===== src/rtl/rv_lsu_ctrl_pkg.sv =====
// Shared LSU types: FSM states, funct3 size codes, trap causes.
// Also holds the alignment rule used when an access is accepted.
package rv_lsu_ctrl_pkg;

  typedef enum logic {
    IDLE = 1'b0,
    REQ  = 1'b1
  } lsu_state_t;

  localparam logic [2:0] LSU_B  = 3'd0;
  localparam logic [2:0] LSU_H  = 3'd1;
  localparam logic [2:0] LSU_W  = 3'd2;
  localparam logic [2:0] LSU_BU = 3'd4;
  localparam logic [2:0] LSU_HU = 3'd5;

  localparam logic [3:0] CAUSE_LD_MISALIGN = 4'd4;
  localparam logic [3:0] CAUSE_LD_FAULT    = 4'd5;
  localparam logic [3:0] CAUSE_ST_MISALIGN = 4'd6;
  localparam logic [3:0] CAUSE_ST_FAULT    = 4'd7;

  typedef struct packed {
    logic        load;
    logic [4:0]  rd;
    logic [2:0]  funct3;
    logic [31:0] addr;
  } lsu_rec_t;

  function automatic logic lsu_misaligned(
    input logic [2:0] f3,
    input logic [1:0] a
  );
    return ((f3[1:0] == 2'd1) && a[0]) ||
           ((f3[1:0] == 2'd2) && (a != 2'd0));
  endfunction

endpackage


===== src/rtl/rv_lsu_ctrl_extend.sv =====
// Load lane select and sign/zero extension.
// Ports: rdata (bus word), addr_lo, funct3 in; data (32-bit) out.
module rv_lsu_extend
  import rv_lsu_ctrl_pkg::*;
(
  input  logic [31:0] rdata,
  input  logic [1:0]  addr_lo,
  input  logic [2:0]  funct3,
  output logic [31:0] data
);

  logic [7:0]  b;
  logic [15:0] h;

  always_comb begin
    b    = rdata[{addr_lo, 3'b000} +: 8];
    h    = rdata[{addr_lo[1], 4'b0000} +: 16];
    data = rdata;
    unique case (1'b1)
      funct3 == LSU_B:  data = {{24{b[7]}}, b};
      funct3 == LSU_BU: data = {24'd0, b};
      funct3 == LSU_H:  data = {{16{h[15]}}, h};
      funct3 == LSU_HU: data = {16'd0, h};
      default:          data = rdata;
    endcase
  end

endmodule


===== src/rtl/rv_lsu_ctrl.sv =====
// Load/store sequencer: one req/ack bus transfer per access,
// pipeline stall, load extension, misalign and timeout traps.
module rv_lsu_ctrl
  import rv_lsu_ctrl_pkg::*;
#(
  parameter int TIMEOUT_CYCLES = 255,
  parameter int TO_WIDTH       = 16
) (
  input  logic        i_clk,
  input  logic        i_reset_n,
  input  logic        i_flush,
  input  logic        i_load,
  input  logic        i_store,
  input  logic [31:0] i_addr,
  input  logic [31:0] i_wdata,
  input  logic [3:0]  i_wsel,
  input  logic [2:0]  i_funct3,
  input  logic [4:0]  i_rd,
  output logic        o_stall,
  output logic        o_dbus_req,
  output logic        o_dbus_we,
  output logic [31:0] o_dbus_addr,
  output logic [31:0] o_dbus_wdata,
  output logic [3:0]  o_dbus_sel,
  input  logic        i_dbus_ack,
  input  logic [31:0] i_dbus_rdata,
  output logic        o_done,
  output logic        o_ld_valid,
  output logic [31:0] o_ld_data,
  output logic [4:0]  o_rd,
  output logic        o_misaligned,
  output logic        o_bus_err,
  output logic [31:0] o_trap_addr
);

  localparam logic [TO_WIDTH-1:0] TO_MAX =
    TO_WIDTH'(TIMEOUT_CYCLES - 1);

  lsu_state_t          state_q;
  lsu_state_t          state_d;
  lsu_rec_t            rec_q;
  logic [TO_WIDTH-1:0] cnt_q;
  logic                kill_q;

  logic        access;
  logic        mis;
  logic        take;
  logic        mis_evt;
  logic        ack_evt;
  logic        to_evt;
  logic        kill_now;
  logic [31:0] ext;

  rv_lsu_extend u_ext (
    .rdata   (i_dbus_rdata),
    .addr_lo (rec_q.addr[1:0]),
    .funct3  (rec_q.funct3),
    .data    (ext)
  );

  always_ff @(posedge i_clk) begin
    if (!i_reset_n) state_q <= IDLE;
    else            state_q <= state_d;
  end

  always_comb begin
    access  = i_load | i_store;
    mis     = lsu_misaligned(i_funct3, i_addr[1:0]);
    take    = 1'b0;
    mis_evt = 1'b0;
    ack_evt = 1'b0;
    to_evt  = 1'b0;
    state_d = state_q;
    unique case (state_q)
      IDLE: begin
        if (access && !i_flush) begin
          if (mis) begin
            mis_evt = 1'b1;
          end else begin
            take    = 1'b1;
            state_d = REQ;
          end
        end
      end
      REQ: begin
        if (i_dbus_ack) begin
          ack_evt = 1'b1;
          state_d = IDLE;
        end else if (cnt_q == TO_MAX) begin
          to_evt  = 1'b1;
          state_d = IDLE;
        end
      end
      default: state_d = IDLE;
    endcase
  end

  // A flush arriving on the completing cycle also kills it.
  assign kill_now   = kill_q | i_flush;
  assign o_stall    = take | (state_q == REQ);
  assign o_dbus_req = (state_q == REQ);

  always_ff @(posedge i_clk) begin
    if (!i_reset_n) begin
      o_dbus_we    <= 1'b0;
      o_dbus_addr  <= '0;
      o_dbus_wdata <= '0;
      o_dbus_sel   <= '0;
      o_done       <= 1'b0;
      o_ld_valid   <= 1'b0;
      o_ld_data    <= '0;
      o_rd         <= '0;
      o_misaligned <= 1'b0;
      o_bus_err    <= 1'b0;
      o_trap_addr  <= '0;
      rec_q        <= '0;
      cnt_q        <= '0;
      kill_q       <= 1'b0;
    end else begin
      o_done       <= 1'b0;
      o_ld_valid   <= 1'b0;
      o_misaligned <= 1'b0;
      o_bus_err    <= 1'b0;
      if (take) begin
        o_dbus_we    <= i_store;
        o_dbus_addr  <= {i_addr[31:2], 2'b00};
        o_dbus_wdata <= i_store ? i_wdata : 32'd0;
        o_dbus_sel   <= i_store ? i_wsel : 4'hf;
        rec_q.load   <= ~i_store;
        rec_q.rd     <= i_rd;
        rec_q.funct3 <= i_funct3;
        rec_q.addr   <= i_addr;
        cnt_q        <= '0;
        kill_q       <= 1'b0;
      end
      if (mis_evt) begin
        o_misaligned <= 1'b1;
        o_trap_addr  <= i_addr;
      end
      if (state_q == REQ) begin
        if (i_flush)     kill_q <= 1'b1;
        if (!i_dbus_ack) cnt_q  <= cnt_q + 1'b1;
      end
      if (ack_evt && !kill_now) begin
        o_done     <= 1'b1;
        o_ld_valid <= rec_q.load && (rec_q.rd != 5'd0);
        if (rec_q.load) begin
          o_ld_data <= ext;
          o_rd      <= rec_q.rd;
        end
      end
      if (to_evt && !kill_now) begin
        o_bus_err   <= 1'b1;
        o_trap_addr <= rec_q.addr;
      end
    end
  end

endmodule


===== config.mk =====
export PLATFORM = ihp-sg13g2
export DESIGN_NAME = rv_lsu_ctrl
export DESIGN_NICKNAME = d
export VERILOG_FILES = /design/src/rtl/rv_lsu_ctrl_pkg.sv /design/src/rtl/rv_lsu_ctrl_extend.sv /design/src/rtl/rv_lsu_ctrl.sv
export SDC_FILE = /design/constraint.sdc
export NUM_CORES = 1
export LEC_CHECK = 0
export BUFFER_PORTS_ARGS = -buffer_cell sg13g2_buf_2
export CORE_ASPECT_RATIO = 1.2
export CORE_MARGIN = 20
export CORE_UTILIZATION = 50
export CTS_CLUSTER_DIAMETER = 30
export CTS_CLUSTER_SIZE = 6
export DETAILED_ROUTE_END_ITERATION = 8
export PLACE_DENSITY = 0.87
export SLEW_MARGIN = 15
export SYNTH_ARGS = -nofsm -noshare
export SYNTH_HDL_FRONTEND = slang
export SYNTH_SLANG_ARGS = --single-unit

===== constraint.sdc =====
create_clock -name i_clk -period 2.9 [get_ports i_clk]
set_input_delay 0.29 -clock i_clk [delete_from_list [all_inputs] [get_ports i_clk]]
set_output_delay 0.29 -clock i_clk [all_outputs]
set_load 0.01 [all_outputs]

# After elaboration in Yosys (flattened, before gate mapping)
# Index checks and enable logic that the tools add are counted.
# word_totals
elab_cells,75
ff_bits,199
out_inout_bits,144
in_bits,114
# classes
n_shift,2
n_eq_ne,6
n_mux,28
n_reduce_logical,15
addsub,1
n_bitwise,5
# op_table
op,n
one-hot mux 32 bit (4 select lines),1
two-way mux 32 bit,3
two-way mux 16 bit,3
variable part select 32 x 6 -> 16 bit,1
variable part select 32 x 6 -> 8 bit,1
two-way mux 1 bit,19
"adder 16 x 1 -> 16 bit, second input constant",1
"equality test 16 x 8 -> 1 bit, second input constant",1
"equality test 3 bit, second input constant",2
logical AND 1 bit,6
nonzero test 5 bit,1
two-way mux 4 bit,1
AND reduction 2 bit,2
nonzero test 2 bit,2
"equality test 3 x 1 -> 1 bit, second input constant",1
zero test 3 bit,1
bitwise OR 1 bit,3
"equality test 2 x 1 -> 1 bit, second input constant",1
"equality test 2 bit, second input constant",1
zero test 1 bit,2
NOT 1 bit,2
one-hot mux 1 bit (2 select lines),1
logical OR 1 bit,1

# Longest topological paths before layout
# Gate-level depths: netlist of run 1.
# logic_depth
ltp_word,9
ltp_mapped,8
mapped_depth_nobuf,5

# Hierarchy
# Synthesis of run 1 repeated with hierarchy kept, for this count alone.
# unflattened
hier_cells,947
area_unflattened_um2,15609.6
# modules_own_cells
module,area_per_inst_um2,n_inst,cells_each
rv_lsu_ctrl,14410.9,1,824
rv_lsu_extend,1198.7,1,123

# Least setup slack after synthesis of run 1
# OpenSTA, ideal clock, no wires.
# synth_path
path_kind,in2reg
start,input port i_dbus_rdata[15]
end,register o_ld_data[20]
n_path_buf,2
required_ns,2.776
arrival_ns,1.036
slack_ns,1.741
path_stages,7
setup_ns,0.124
path_cell_list,mux4_1 -> inv_1 -> nor4_1 -> o21ai_1 -> buf_4 -> buf_4 -> a21oi_1
# synth_between
elab_chain_len,2
word_cells_on_any_way,3
# synth_lines
item,line,text
from (decl),rv_lsu_ctrl.sv:26,"input logic [31:0] i_dbus_rdata,"
variable part select 32 x 6 -> 16 bit or variable part select 32 x 6 -> 8 bit (tied branches),"rv_lsu_ctrl_extend.sv:17, rv_lsu_ctrl_extend.sv:16",
one-hot mux 32 bit (4 select lines) *,rv_lsu_ctrl_extend.sv:19,unique case (1'b1)
to (signal assigned),rv_lsu_ctrl.sv:148,o_ld_data <= ext;
to (decl),rv_lsu_ctrl.sv:29,"output logic [31:0] o_ld_data,"
# Mark *: on every way between the ends. The rest lies on a longest branch, timed or not.
# A chain may end at the register's enable or synchronous reset.

# Worst setup path in the final report of run 1
# layout_path
start,register cnt_q[3]
end,register o_trap_addr[29]
# layout_between
elab_chain_len,6
word_cells_on_any_way,7
# layout_lines
item,line,text
from (decl),rv_lsu_ctrl.sv:42,logic [TO_WIDTH-1:0] cnt_q;
from (signal assigned),rv_lsu_ctrl.sv:142,if (!i_dbus_ack) cnt_q <= cnt_q + 1'b1;
equality test 16 x 8 -> 1 bit *,rv_lsu_ctrl.sv:89,end else if (cnt_q == TO_MAX) begin
two-way mux 1 bit *,rv_lsu_ctrl.sv:89,
two-way mux 1 bit *,rv_lsu_ctrl.sv:86,if (i_dbus_ack) begin
two-way mux 1 bit *,rv_lsu_ctrl.sv:74,unique case (state_q)
logical AND 1 bit *,rv_lsu_ctrl.sv:152,if (to_evt && !kill_now) begin
two-way mux 32 bit or nonzero test 2 bit (tied branches),--,
to (signal assigned),rv_lsu_ctrl.sv:138,o_trap_addr <= i_addr;
to (signal assigned),rv_lsu_ctrl.sv:154,o_trap_addr <= rec_q.addr;
to (decl),rv_lsu_ctrl.sv:33,output logic [31:0] o_trap_addr
# Marked as above.

==> run summary, run 1 <==
Outcome: complete, but fails checks
Failing checks: fanout limit
PortBufs: 255
Clk root buf: buf_8
Grt ovf: 0
Rows: 49
CTS clk-pin slew, worst paths: 30 ps
Worst slew pin tran: 461.7 ps
FMAX: 579.4 MHz
CP required: 3140 ps
GPL Wtd Cong: 0.6088
CTS Sinks: 169
Sequential share of the synthesized area: 55.70%
WHS Endpoint: o_dbus_wdata[7]$_SDFFE_PN0P_
Chip width: 197.4 um
Finished Layout Cells: 1388
Util after Layout: 67.70%
Largest net degree at the start of global routing: 17
CP most frequent cell: buf_1
Power density cells: 307.8 nW/um^2
Metal4 routed WL: 1515 um
Via density: 5.478
CTS max path bufs: 3
Worst-path fanout max: 8
Reg2Reg Depth: 7
CTS Buf Count: 49
Post_cts resized: 0
Via Count: 7604
Slew margin rel.: 81.59%
Grt Metal2 use: 26.88%
Cells after synthesis: 925
Tmin final: 1726 ps
All-Layer GR Usage: 10.37%
Final clock period utilization by the worst path: 59.51%
TritonCTS clock tree: done
GRT busiest layer: Metal2
Post-route setup TNS: 0 ps
Crit-path cells: nand4_1 -> or4_2 -> buf_1 -> buf_1 -> buf_1 -> o21ai_1 -> a21oi_1
H-tree levels: 5
Synth top area cells: dfrbpq_1 56%, nand2_1 9.5%, a21oi_1 9.2%
Worst Setup Start Kind: flop
Worst vdd ir: 4.756 mV
1st-pass router iterations: 5
Antenna Nets Post-Route: 0
Syn_area_per_cell: 16.07 sq um
Yosys warns: 1
Slowest CP cell: or4_2
Worst Hold Depth: 3
Max-fanout violation count: 1
Crit path DAT: 1970 ps
Pins Over Slew Limit: 0
Tap Cells: 0
Top_reg_cell synth: dfrbpq_1
Worst Min Path Start: i_wdata[7]
Setup CP Type: reg -> reg
Detailed Route Iter0 Violations: 371
Crit end category: flop
Ant diodes: 0
RSZ-0062 raised after global routing: false
CTS hold repair buffers: 0
Largest area contributor in the netlist: dfrbpq_1
Crit Reg-Reg Endpoint: o_trap_addr[29]$_SDFFE_PN0P_
Routed WL: 35620 um
Layout cell share with drive strength beyond 1: 23.13%
FF+latch count, synth: 169
Die area: 45180 sq um
Metal4 GRT Util: 0.1788%
First-pass GRT wire length: 53630 um
Clock Latency Late Sink: 370 ps
FF-to-FF Start: cnt_q[3]$_SDFF_PN0_
Top-area cell type share of the netlist area: 55.70%
Core area: 29070 sq um
Initial antenna violation count: 0
Post-Synthesis Cell Area: 14860 sq um
Drc violations: 0
Drt wl/cell: 25.66 um
Commonest cells in the netlist: 194 x nand2_1, 169 x dfrbpq_1, 151 x a21oi_1
Leakage: 713.7 nW
Crit path largest cell delay: 360 ps
Initial Utilization: 51.13%
Setup Skew: 7.453 ps
Final setup viols: 0
Area delta synth->final: 32.41%
Vias in the first global route: 7700
Slack of the worst reg-to-reg path: 1170 ps
Metal3 Usage GRT: 15.69%
Post-Place Cells: 1330
MaxCap Viol Count: 0
Wire length on Metal2: 18680 um
Count of final hold-check violations: 0
Fin nets: 1495
Hold Crit Class: in -> reg
Die H: 228.9 um
# IOs: 258
Count of different cell masters after synthesis: 39
DP HPWL: 28830 um
Metal3 routed WL: 15340 um
Number of setup buffers added after CTS: 0
Count leader, synth: nand2_1
## layout by cell type (no fill, tap or decap), types with 24 or more instances in the layout
cell type / count
a21oi_1: 151
buf_1: 82
buf_2: 255
buf_8: 33
dfrbpq_1: 169
inv_1: 53
nand2_1: 194
nor2_1: 24
o21ai_1: 97
tiehi: 169
## stage by stage
stage / power, mW / setup WS, ps / hold slack [ps] / instance area (sq um)
final: 6.059 / 1174 / 92.47 / 19680
after global routing: 6.230 / 1060 / 58.34 / 19680
after CTS: 6.072 / 1185 / 63.79 / 19680
after detailed placement: 3.668 / 1046 / 279.6 / 18130
after global placement: 3.656 / 1132 / 272.5 / 18130
after floorplan: 3.504 / 1741 / 270.9 / 16090
## layout make-up
class                      instances  area [sq um]
timing repair buffer             337          2908
multi-input combinational        608          5449
clock buffer                      49          1504
sequential                       169          8279
inverter                          45         250.4
clock inverter                     9         48.99
fill                            1404          9391
tie                              171          1241
## worst max-delay path by stage
stage | endpoint | from | slack, ps | cells past startpoint
2_1_floorplan | o_ld_data[20]$_SDFFE_PN0P_ | i_dbus_rdata[15] | 1740 | 7
3_3_place_gp | o_dbus_wdata[5]$_SDFFE_PN0P_ | i_addr[0] | 1130 | 8
3_5_place_dp | o_dbus_wdata[5]$_SDFFE_PN0P_ | i_addr[0] | 1050 | 8
4_1_cts | o_trap_addr[29]$_SDFFE_PN0P_ | cnt_q[3]$_SDFF_PN0_ | 1180 | 7
5_1_grt | o_trap_addr[29]$_SDFFE_PN0P_ | cnt_q[3]$_SDFF_PN0_ | 1060 | 7
6_report | o_trap_addr[29]$_SDFFE_PN0P_ | cnt_q[3]$_SDFF_PN0_ | 1170 | 7
## flip-flops by register name, summed over array words and instances, names as in the netlist
signal / count
cnt_q: 16
kill_q: 1
o_bus_err: 1
o_dbus_req: 1
o_dbus_sel: 4
o_dbus_wdata: 32
o_dbus_we: 1
o_done: 1
o_ld_data: 32
o_ld_valid: 1
o_misaligned: 1
o_rd: 5
o_trap_addr: 32
rec_q: 41
## cell families (layout without fill, tap and decap cells)
group / count (synthesis) / after routing / synth area share (%)
flops: 169 / 169 / 55.70
compound gates: 281 / 281 / 17.79
simple gates: 321 / 321 / 18.04
buf+inv: 146 / 440 / 7.544
xor+xnor: 2 / 2 / 0.1953
mux: 4 / 4 / 0.6226
other cells: 2 / 171 / 0.09766
## critical path: cells and delay by family (launching register included)
family | cells | cell delay [ps]
flip-flops | 1 | 220
AND/OR/NAND/NOR | 2 | 700
AO/OA/AOI/OAI | 2 | 180
buffers and inverters | 3 | 500
## layer usage
layer,up-vias,share of wire [%]
Metal1,3962,-
Metal2,3417,52
Metal3,219,43
Metal4,6,4.3
Metal5,-,0.23
## power by group
| part | switching, mW | internal [mW] |
|---|---|---|
| combinational | 0.221 | 0.141 |
| sequential | 0.0337 | 3.25 |
| clock | 0.764 | 1.64 |
No activity file was read; power rests on OpenSTA's default activity.
==> run 2: changes to the inputs <==
--- a/config.mk
+++ b/config.mk
@@ -8,7 +8,7 @@
 export BUFFER_PORTS_ARGS = -buffer_cell sg13g2_buf_2
 export CORE_ASPECT_RATIO = 1.2
 export CORE_MARGIN = 20
-export CORE_UTILIZATION = 50
+export CORE_UTILIZATION = 48
 export CTS_CLUSTER_DIAMETER = 30
 export CTS_CLUSTER_SIZE = 6
 export DETAILED_ROUTE_END_ITERATION = 8
==> constraint.sdc (replaced) <==
create_clock -name i_clk -period 1.4 [get_ports i_clk]
set_input_delay 0.14 -clock i_clk [delete_from_list [all_inputs] [get_ports i_clk]]
set_output_delay 0.14 -clock i_clk [all_outputs]
set_load 0.01 [all_outputs]
==> run 2 against run 1 <==
  * The run still ends with fanout limit unresolved
  * Cell area up 9.6%
  * Sequential power increased by 110%
  * Critical path depth increased by 1
  * Via count up 13%
  * First-iteration DRC count is 87% higher
  * Clock-buffer cell count stayed put
  * Global-route usage increased by 1.3 points
  * Worst hold slack got worse by 71 ps
  * Worst setup slack lost 1100 ps
  * Die area grew 3.4%
  * Utilization rose by 3.5 points
  * Largest cell class unchanged
  * Largest power group unchanged
  * Highest routed layer unchanged
==> run summary, run 2 (synthesized netlist as in run 1, its figures left out) <==
Detailed Route Iter0 Violations: 694 (was 371)
Chip width: 200.6 um (was 197.4 um)
Antenna Nets Post-Route: 0 (unchanged)
CTS Buf Count: 49 (unchanged)
Pwr Total: 12.81 mW (was 6.059 mW)
Worst Setup Start Kind: input port (was flop)
DP HPWL: 28590 um (was 28830 um)
Worst-path fanout max: 8 (unchanged)
Tmin final: 1345 ps
H-tree levels: 5 (unchanged)
Routed WL: 41760 um (was 35620 um)
Initial Utilization: 49.05% (was 51.13%)
Clk root buf: buf_8 (unchanged)
FMAX: 743.8 MHz
TritonCTS clock tree: done (unchanged)
Largest net degree at the start of global routing: 17 (unchanged)
MaxCap Viol Count: 0 (unchanged)
Rows: 50 (was 49)
Most common cell after layout, fill and taps aside: buf_2 (unchanged)
Area delta synth->final: 45.14% (was 32.41%)
Vias in the first global route: 8349 (was 7700)
Clock Latency Late Sink: 370 ps (about the same)
Slew margin rel.: 89.99% (was 81.59%)
Leakage: 734.1 nW (was 713.7 nW)
Setup CP Type: in -> reg (was reg -> reg)
Drc violations: 0 (unchanged)
Worst Min Path Start: i_wsel[2] (was i_wdata[7])
CP required: 1640 ps (was 3140 ps)
PortBufs: 255 (unchanged)
Most frequent cells in the layout: 270 x buf_2, 194 x nand2_1, 169 x dfrbpq_1, 169 x tiehi, 151 x a21oi_1 (was 255 x buf_2, 194 x nand2_1, 169 x dfrbpq_1, 169 x tiehi, 151 x a21oi_1)
Initial antenna violation count: 0 (unchanged)
Finished Layout Cells: 1511 (was 1388)
Fin nets: 1618 (was 1495)
Setup Skew: 7.770 ps (was 7.453 ps)
Crit path DAT: 1580 ps (was 1970 ps)
RSZ-0062 raised after global routing: true (was false)
Via Count: 8627 (was 7604)
Tap Cells: 0 (unchanged)
Final setup viols: 0 (unchanged)
Ant diodes: 0 (unchanged)
Pins Over Slew Limit: 0 (unchanged)
FF-to-FF Start: o_dbus_req$_SDFF_PN0_ (was cnt_q[3]$_SDFF_PN0_)
CTS max path bufs: 3 (unchanged)
Max reg flops: 41 (unchanged)
Worst slew pin tran: 250.9 ps (was 461.7 ps)
Post-route setup TNS: 0 ps (unchanged)
Reg2Reg Depth: 6 (was 7)
# IOs: 258 (unchanged)
Worst Hold Depth: 3 (unchanged)
CTS Sinks: 169 (unchanged)
Most flop-heavy register: rec_q (unchanged)
Crit Reg-Reg Endpoint: o_trap_addr[17]$_SDFFE_PN0P_ (was o_trap_addr[29]$_SDFFE_PN0P_)
Drt wl/cell: 27.64 um (was 25.66 um)
WHS Endpoint: o_dbus_sel[2]$_SDFFE_PN0P_ (was o_dbus_wdata[7]$_SDFFE_PN0P_)
Failing checks: fanout limit (unchanged)
Core area: 30300 sq um (was 29070 sq um)
Grt ovf: 0 (unchanged)
Power density cells: 593.7 nW/um^2 (was 307.8 nW/um^2)
Max-fanout violation count: 1 (unchanged)
1st-pass router iterations: 5 (unchanged)
Slack of the worst reg-to-reg path: 70 ps (was 1170 ps)
Outcome: complete, but fails checks (unchanged)
Final clock period utilization by the worst path: 96.04%
Die H: 232.8 um (was 228.9 um)
Post-Place Cells: 1349 (was 1330)
Count of final hold-check violations: 0 (unchanged)
First-pass GRT wire length: 61660 um (was 53630 um)
Layout cell share with drive strength beyond 1: 22.96% (was 23.13%)
Crit end category: flop (unchanged)
CTS clk-pin slew, worst paths: 30 ps (about the same)
Die area: 46700 sq um (was 45180 sq um)
GPL Wtd Cong: 0.6029 (was 0.6088)
Worst vdd ir: 8.756 mV (was 4.756 mV)
Util after Layout: 71.20% (was 67.70%)
Hold Crit Class: in -> reg (unchanged)
Via density: 5.709 (was 5.478)
All-Layer GR Usage: 11.69% (was 10.37%)
run 2: cell count changes in the layout (fill, tap and decap cells not counted), moves of 3 or more:
cell,delta
buf_8,+3
buf_4,+5
buf_2,+15
buf_1,+4
dlygate4sd3_1,+96
run 2: area by class of cell:
type / count / area [sq um]
Inverter: 45 / 250.4
Sequential cell: 169 / 8279
Clock buffer: 49 / 1504
Fill cell: 1281 / 8727
Timing Repair Buffer: 460 / 4785
Clock inverter: 9 / 48.99
Tie cell: 171 / 1241
Multi-Input combinational cell: 608 / 5465
run 2: worst max path at each step:
| stage | start | end | cells past startpoint |
|---|---|---|---|
| after detailed placement | i_addr[0] | o_dbus_wdata[13]$_SDFFE_PN0P_ | 8 |
| after CTS | i_funct3[1] | o_stall | 7 |
| after floorplan | o_dbus_req$_SDFF_PN0_ | o_trap_addr[21]$_SDFFE_PN0P_ | 6 |
| after global placement | i_addr[0] | o_dbus_wdata[7]$_SDFFE_PN0P_ | 8 |
| after global routing | o_dbus_req$_SDFF_PN0_ | o_trap_addr[24]$_SDFFE_PN0P_ | 7 |
| final | i_flush | o_ld_data[25]$_SDFFE_PN0P_ | 8 |
run 2: stage by stage:
| stage | hold slack [ps] | area (sq um) | worst slack [ps] |
|---|---|---|---|
| floorplan | 239.1 | 16090 | 263.2 |
| global placement | 271.5 | 18340 | 62.60 |
| detailed placement | 276.8 | 18340 | 33.77 |
| CTS | 3.597 | 21450 | 30.42 |
| global route | 3.126 | 21570 | -9.626 |
| finish | 21.60 | 21570 | 55.49 |
run 2: routing by layer:
layer,vias to the layer above,global-route usage (%),routed length (um),part of all wire (%)
Metal1,4213,-,-,-
Metal2,3959,31.04,21590,52
Metal3,452,16.33,16800,40
Metal4,3,0.9250,3355,8.0
Metal5,-,0,21,0.050
run 2: timing repair:
item / 4_1_cts / 5_1_grt
setup buffers: 0 / 8
endpoints found under the hold margin: 124 / 1
endpoints found under the setup margin: 0 / 36
gates resized for setup: 0 / 11
hold buffers: 95 / 1
run 2: worst max-delay path, cell delays in order:
cell           delay (ps)
dlygate4sd3_1         360
buf_2                 110
nor2_2                100
and4_1                260
buf_1                 190
buf_1                 210
o21ai_1               120
a21oi_1               110
run 2: power by group:
part | switching [mW] | internal [mW] | total (mW)
logic | 0.525 | 0.454 | 0.979
registers | 0.0711 | 6.74 | 6.81
clock network | 1.61 | 3.41 | 5.02
==> run 3: changes to the inputs <==
--- a/config.mk
+++ b/config.mk
@@ -13,7 +13,8 @@
 export CTS_CLUSTER_SIZE = 6
 export DETAILED_ROUTE_END_ITERATION = 8
 export PLACE_DENSITY = 0.87
-export SLEW_MARGIN = 15
+export RECOVER_POWER = 50
+export SLEW_MARGIN = 25
 export SYNTH_ARGS = -nofsm -noshare
 export SYNTH_HDL_FRONTEND = slang
 export SYNTH_SLANG_ARGS = --single-unit
==> run 3 against run 2 <==
  * The flow still finishes with violations (fanout limit)
  * Non-clock buffer count unchanged
  * Sequential cell count unchanged
  * Register-to-register slack about the same
  * Clock-buffer cell count unchanged
  * Critical path depth unchanged
  * Global-route usage unchanged
  * Clock power about the same
  * Sequential power about the same
  * Largest power group unchanged
  * Die area unchanged
==> run summary, run 3 (synthesized netlist as in run 1, its figures left out) <==
Outcome: complete, but fails checks (unchanged)
Failing checks: fanout limit (unchanged)
Setup CP Type: in -> reg (unchanged)
Tmin final: 1350 ps (was 1345 ps)
Most frequent cells in the layout: 227 x buf_1, 194 x nand2_1, 169 x dfrbpq_1, 169 x tiehi, 151 x a21oi_1 (was 270 x buf_2, 194 x nand2_1, 169 x dfrbpq_1, 169 x tiehi, 151 x a21oi_1)
Core area: 30300 sq um (unchanged)
Ant diodes: 0 (unchanged)
Hold Crit Class: in -> reg (unchanged)
Chip width: 200.6 um (unchanged)
Fin nets: 1618 (unchanged)
FMAX: 740.5 MHz (was 743.8 MHz)
Die H: 232.8 um (unchanged)
Pins Over Slew Limit: 0 (unchanged)
All-Layer GR Usage: 11.69% (unchanged)
Count of final hold-check violations: 0 (unchanged)
Finished Layout Cells: 1511 (unchanged)
# IOs: 258 (unchanged)
PortBufs: 255 (unchanged)
Initial Utilization: 49.05% (unchanged)
Sequential cell area: 8279 sq um (unchanged)
First-pass GRT wire length: 61660 um (unchanged)
H-tree levels: 5 (unchanged)
Tap Cells: 0 (unchanged)
Crit end category: flop (unchanged)
Largest net degree at the start of global routing: 17 (unchanged)
1st-pass router iterations: 5 (unchanged)
Drc violations: 0 (unchanged)
CP required: 1640 ps (about the same)
Worst-path fanout max: 8 (unchanged)
Final clock period utilization by the worst path: 96.46% (was 96.04%)
Grt ovf: 0 (unchanged)
Initial antenna violation count: 0 (unchanged)
Post-route setup TNS: 0 ps (unchanged)
Leakage: 726.6 nW (was 734.1 nW)
Slowest CP cell: dlygate4sd3_1 (unchanged)
Clk root buf: buf_8 (unchanged)
Power density cells: 599.5 nW/um^2 (was 593.7 nW/um^2)
Via Count: 8608 (was 8627)
Final worst slack: 49.57 ps (was 55.49 ps)
CP most frequent cell: buf_1 (unchanged)
Drt wl/cell: 27.57 um (was 27.64 um)
Slew margin rel.: 89.82% (was 89.99%)
Worst slew pin tran: 255.3 ps (was 250.9 ps)
DP Area: 18340 sq um (unchanged)
Worst Setup Start Kind: input port (unchanged)
Max-fanout violation count: 1 (unchanged)
Most common cell after layout, fill and taps aside: buf_1 (was buf_2)
Rows: 50 (unchanged)
Die area: 46700 sq um (unchanged)
CTS clk-pin slew, worst paths: 30 ps (about the same)
GPL Wtd Cong: 0.6029 (unchanged)
Worst vdd ir: 8.758 mV (was 8.756 mV)
Vias in the first global route: 8349 (unchanged)
Most flop-heavy register: rec_q (unchanged)
RSZ-0062 raised after global routing: true (unchanged)
Fillers: 1372 (was 1281)
Final setup viols: 0 (unchanged)
MaxCap Viol Count: 0 (unchanged)
CTS Buf Count: 49 (unchanged)
Routed WL: 41660 um (was 41760 um)
Final instance area: 21320 sq um (was 21570 sq um)
Crit path largest cell delay: 360 ps (about the same)
Max reg flops: 41 (unchanged)
Worst Hold Depth: 3 (unchanged)
CTS max path bufs: 3 (unchanged)
Crit path DAT: 1590 ps (was 1580 ps)
Area used by multi-input combinational logic: 5465 sq um (unchanged)
Antenna Nets Post-Route: 0 (unchanged)
Reg2Reg Depth: 6 (unchanged)
Via density: 5.697 (was 5.709)
Placement Setup Slack: 33.77 ps (unchanged)
Slack of the worst reg-to-reg path: 60 ps (was 70 ps)
Setup Skew: 7.932 ps (was 7.770 ps)
DP HPWL: 28590 um (unchanged)
Detailed Route Iter0 Violations: 618 (was 694)
Clock Latency Late Sink: 370 ps (about the same)
Layout cell share with drive strength beyond 1: 13.63% (was 22.96%)
Post-Place Cells: 1349 (unchanged)
TritonCTS clock tree: done (unchanged)
CTS Sinks: 169 (unchanged)
Crit-path cells: dlygate4sd3_1 -> buf_2 -> nor2_2 -> and4_1 -> buf_1 -> buf_1 -> o21ai_1 -> a21oi_1 (unchanged)
Area delta synth->final: 43.42% (was 45.14%)
## run 3: cell types whose count changed in the layout (fill, tap and decap cells not counted)
cell   delta
buf_1   +141
buf_2   -141
## run 3: worst paths after layout
kind | startpoint | endpoint
worst min register to register | o_dbus_wdata[30]$_SDFFE_PN0P_ | o_dbus_wdata[30]$_SDFFE_PN0P_
worst max-delay path | i_flush | o_ld_data[25]$_SDFFE_PN0P_
worst max register to register | o_dbus_req$_SDFF_PN0_ | o_trap_addr[17]$_SDFFE_PN0P_
worst min-delay path | i_wsel[2] | o_dbus_sel[2]$_SDFFE_PN0P_
## run 3: where the power goes
part	total, mW	switching (mW)	internal (mW)
combinational	0.953	0.524	0.428
clock	5.02	1.61	3.41
sequential	6.81	0.0694	6.74
## run 3: metrics by stage
stage | hold slack (ps) | power, mW | util, %
3_3_place_gp | 271.5 | 7.593 | 60.54
4_1_cts | 3.597 | 12.76 | 70.78
6_report | 23.76 | 12.78 | 70.35
2_1_floorplan | 239.1 | 7.257 | -
3_5_place_dp | 276.8 | 7.616 | 60.54
5_1_grt | 3.126 | 13.12 | 70.35
## run 3: layout make-up
class | count | share of cell area [%]
sequential | 169 | 38.84
multi-input combinational | 608 | 25.64
timing repair buffer | 460 | 21.24
clock buffer | 49 | 7.056
tie | 171 | 5.822
inverter | 45 | 1.175
clock inverter | 9 | 0.2298
## run 3: per-layer routing
metal   vias to the layer above  global-route usage (%)  routed length, um
Metal5                        -                       0                  0
Metal4                        0                  0.9250               3361
Metal3                      446                   16.33              16820
Metal2                     3952                   31.04              21480
Metal1                     4210                       -                  -
## run 3: repair_timing
action / 4_1_cts / 5_1_grt
endpoints found under the setup margin: 0 / 36
setup buffers: 0 / 8
endpoints found under the hold margin: 124 / 1
hold buffers: 95 / 1
resized for setup: 0 / 11
## run 3: worst max-delay path: cells and delay by family
kind            cells  cell delay [ps]
simple gates        2              360
buf+inv             4              870
compound gates      2              220
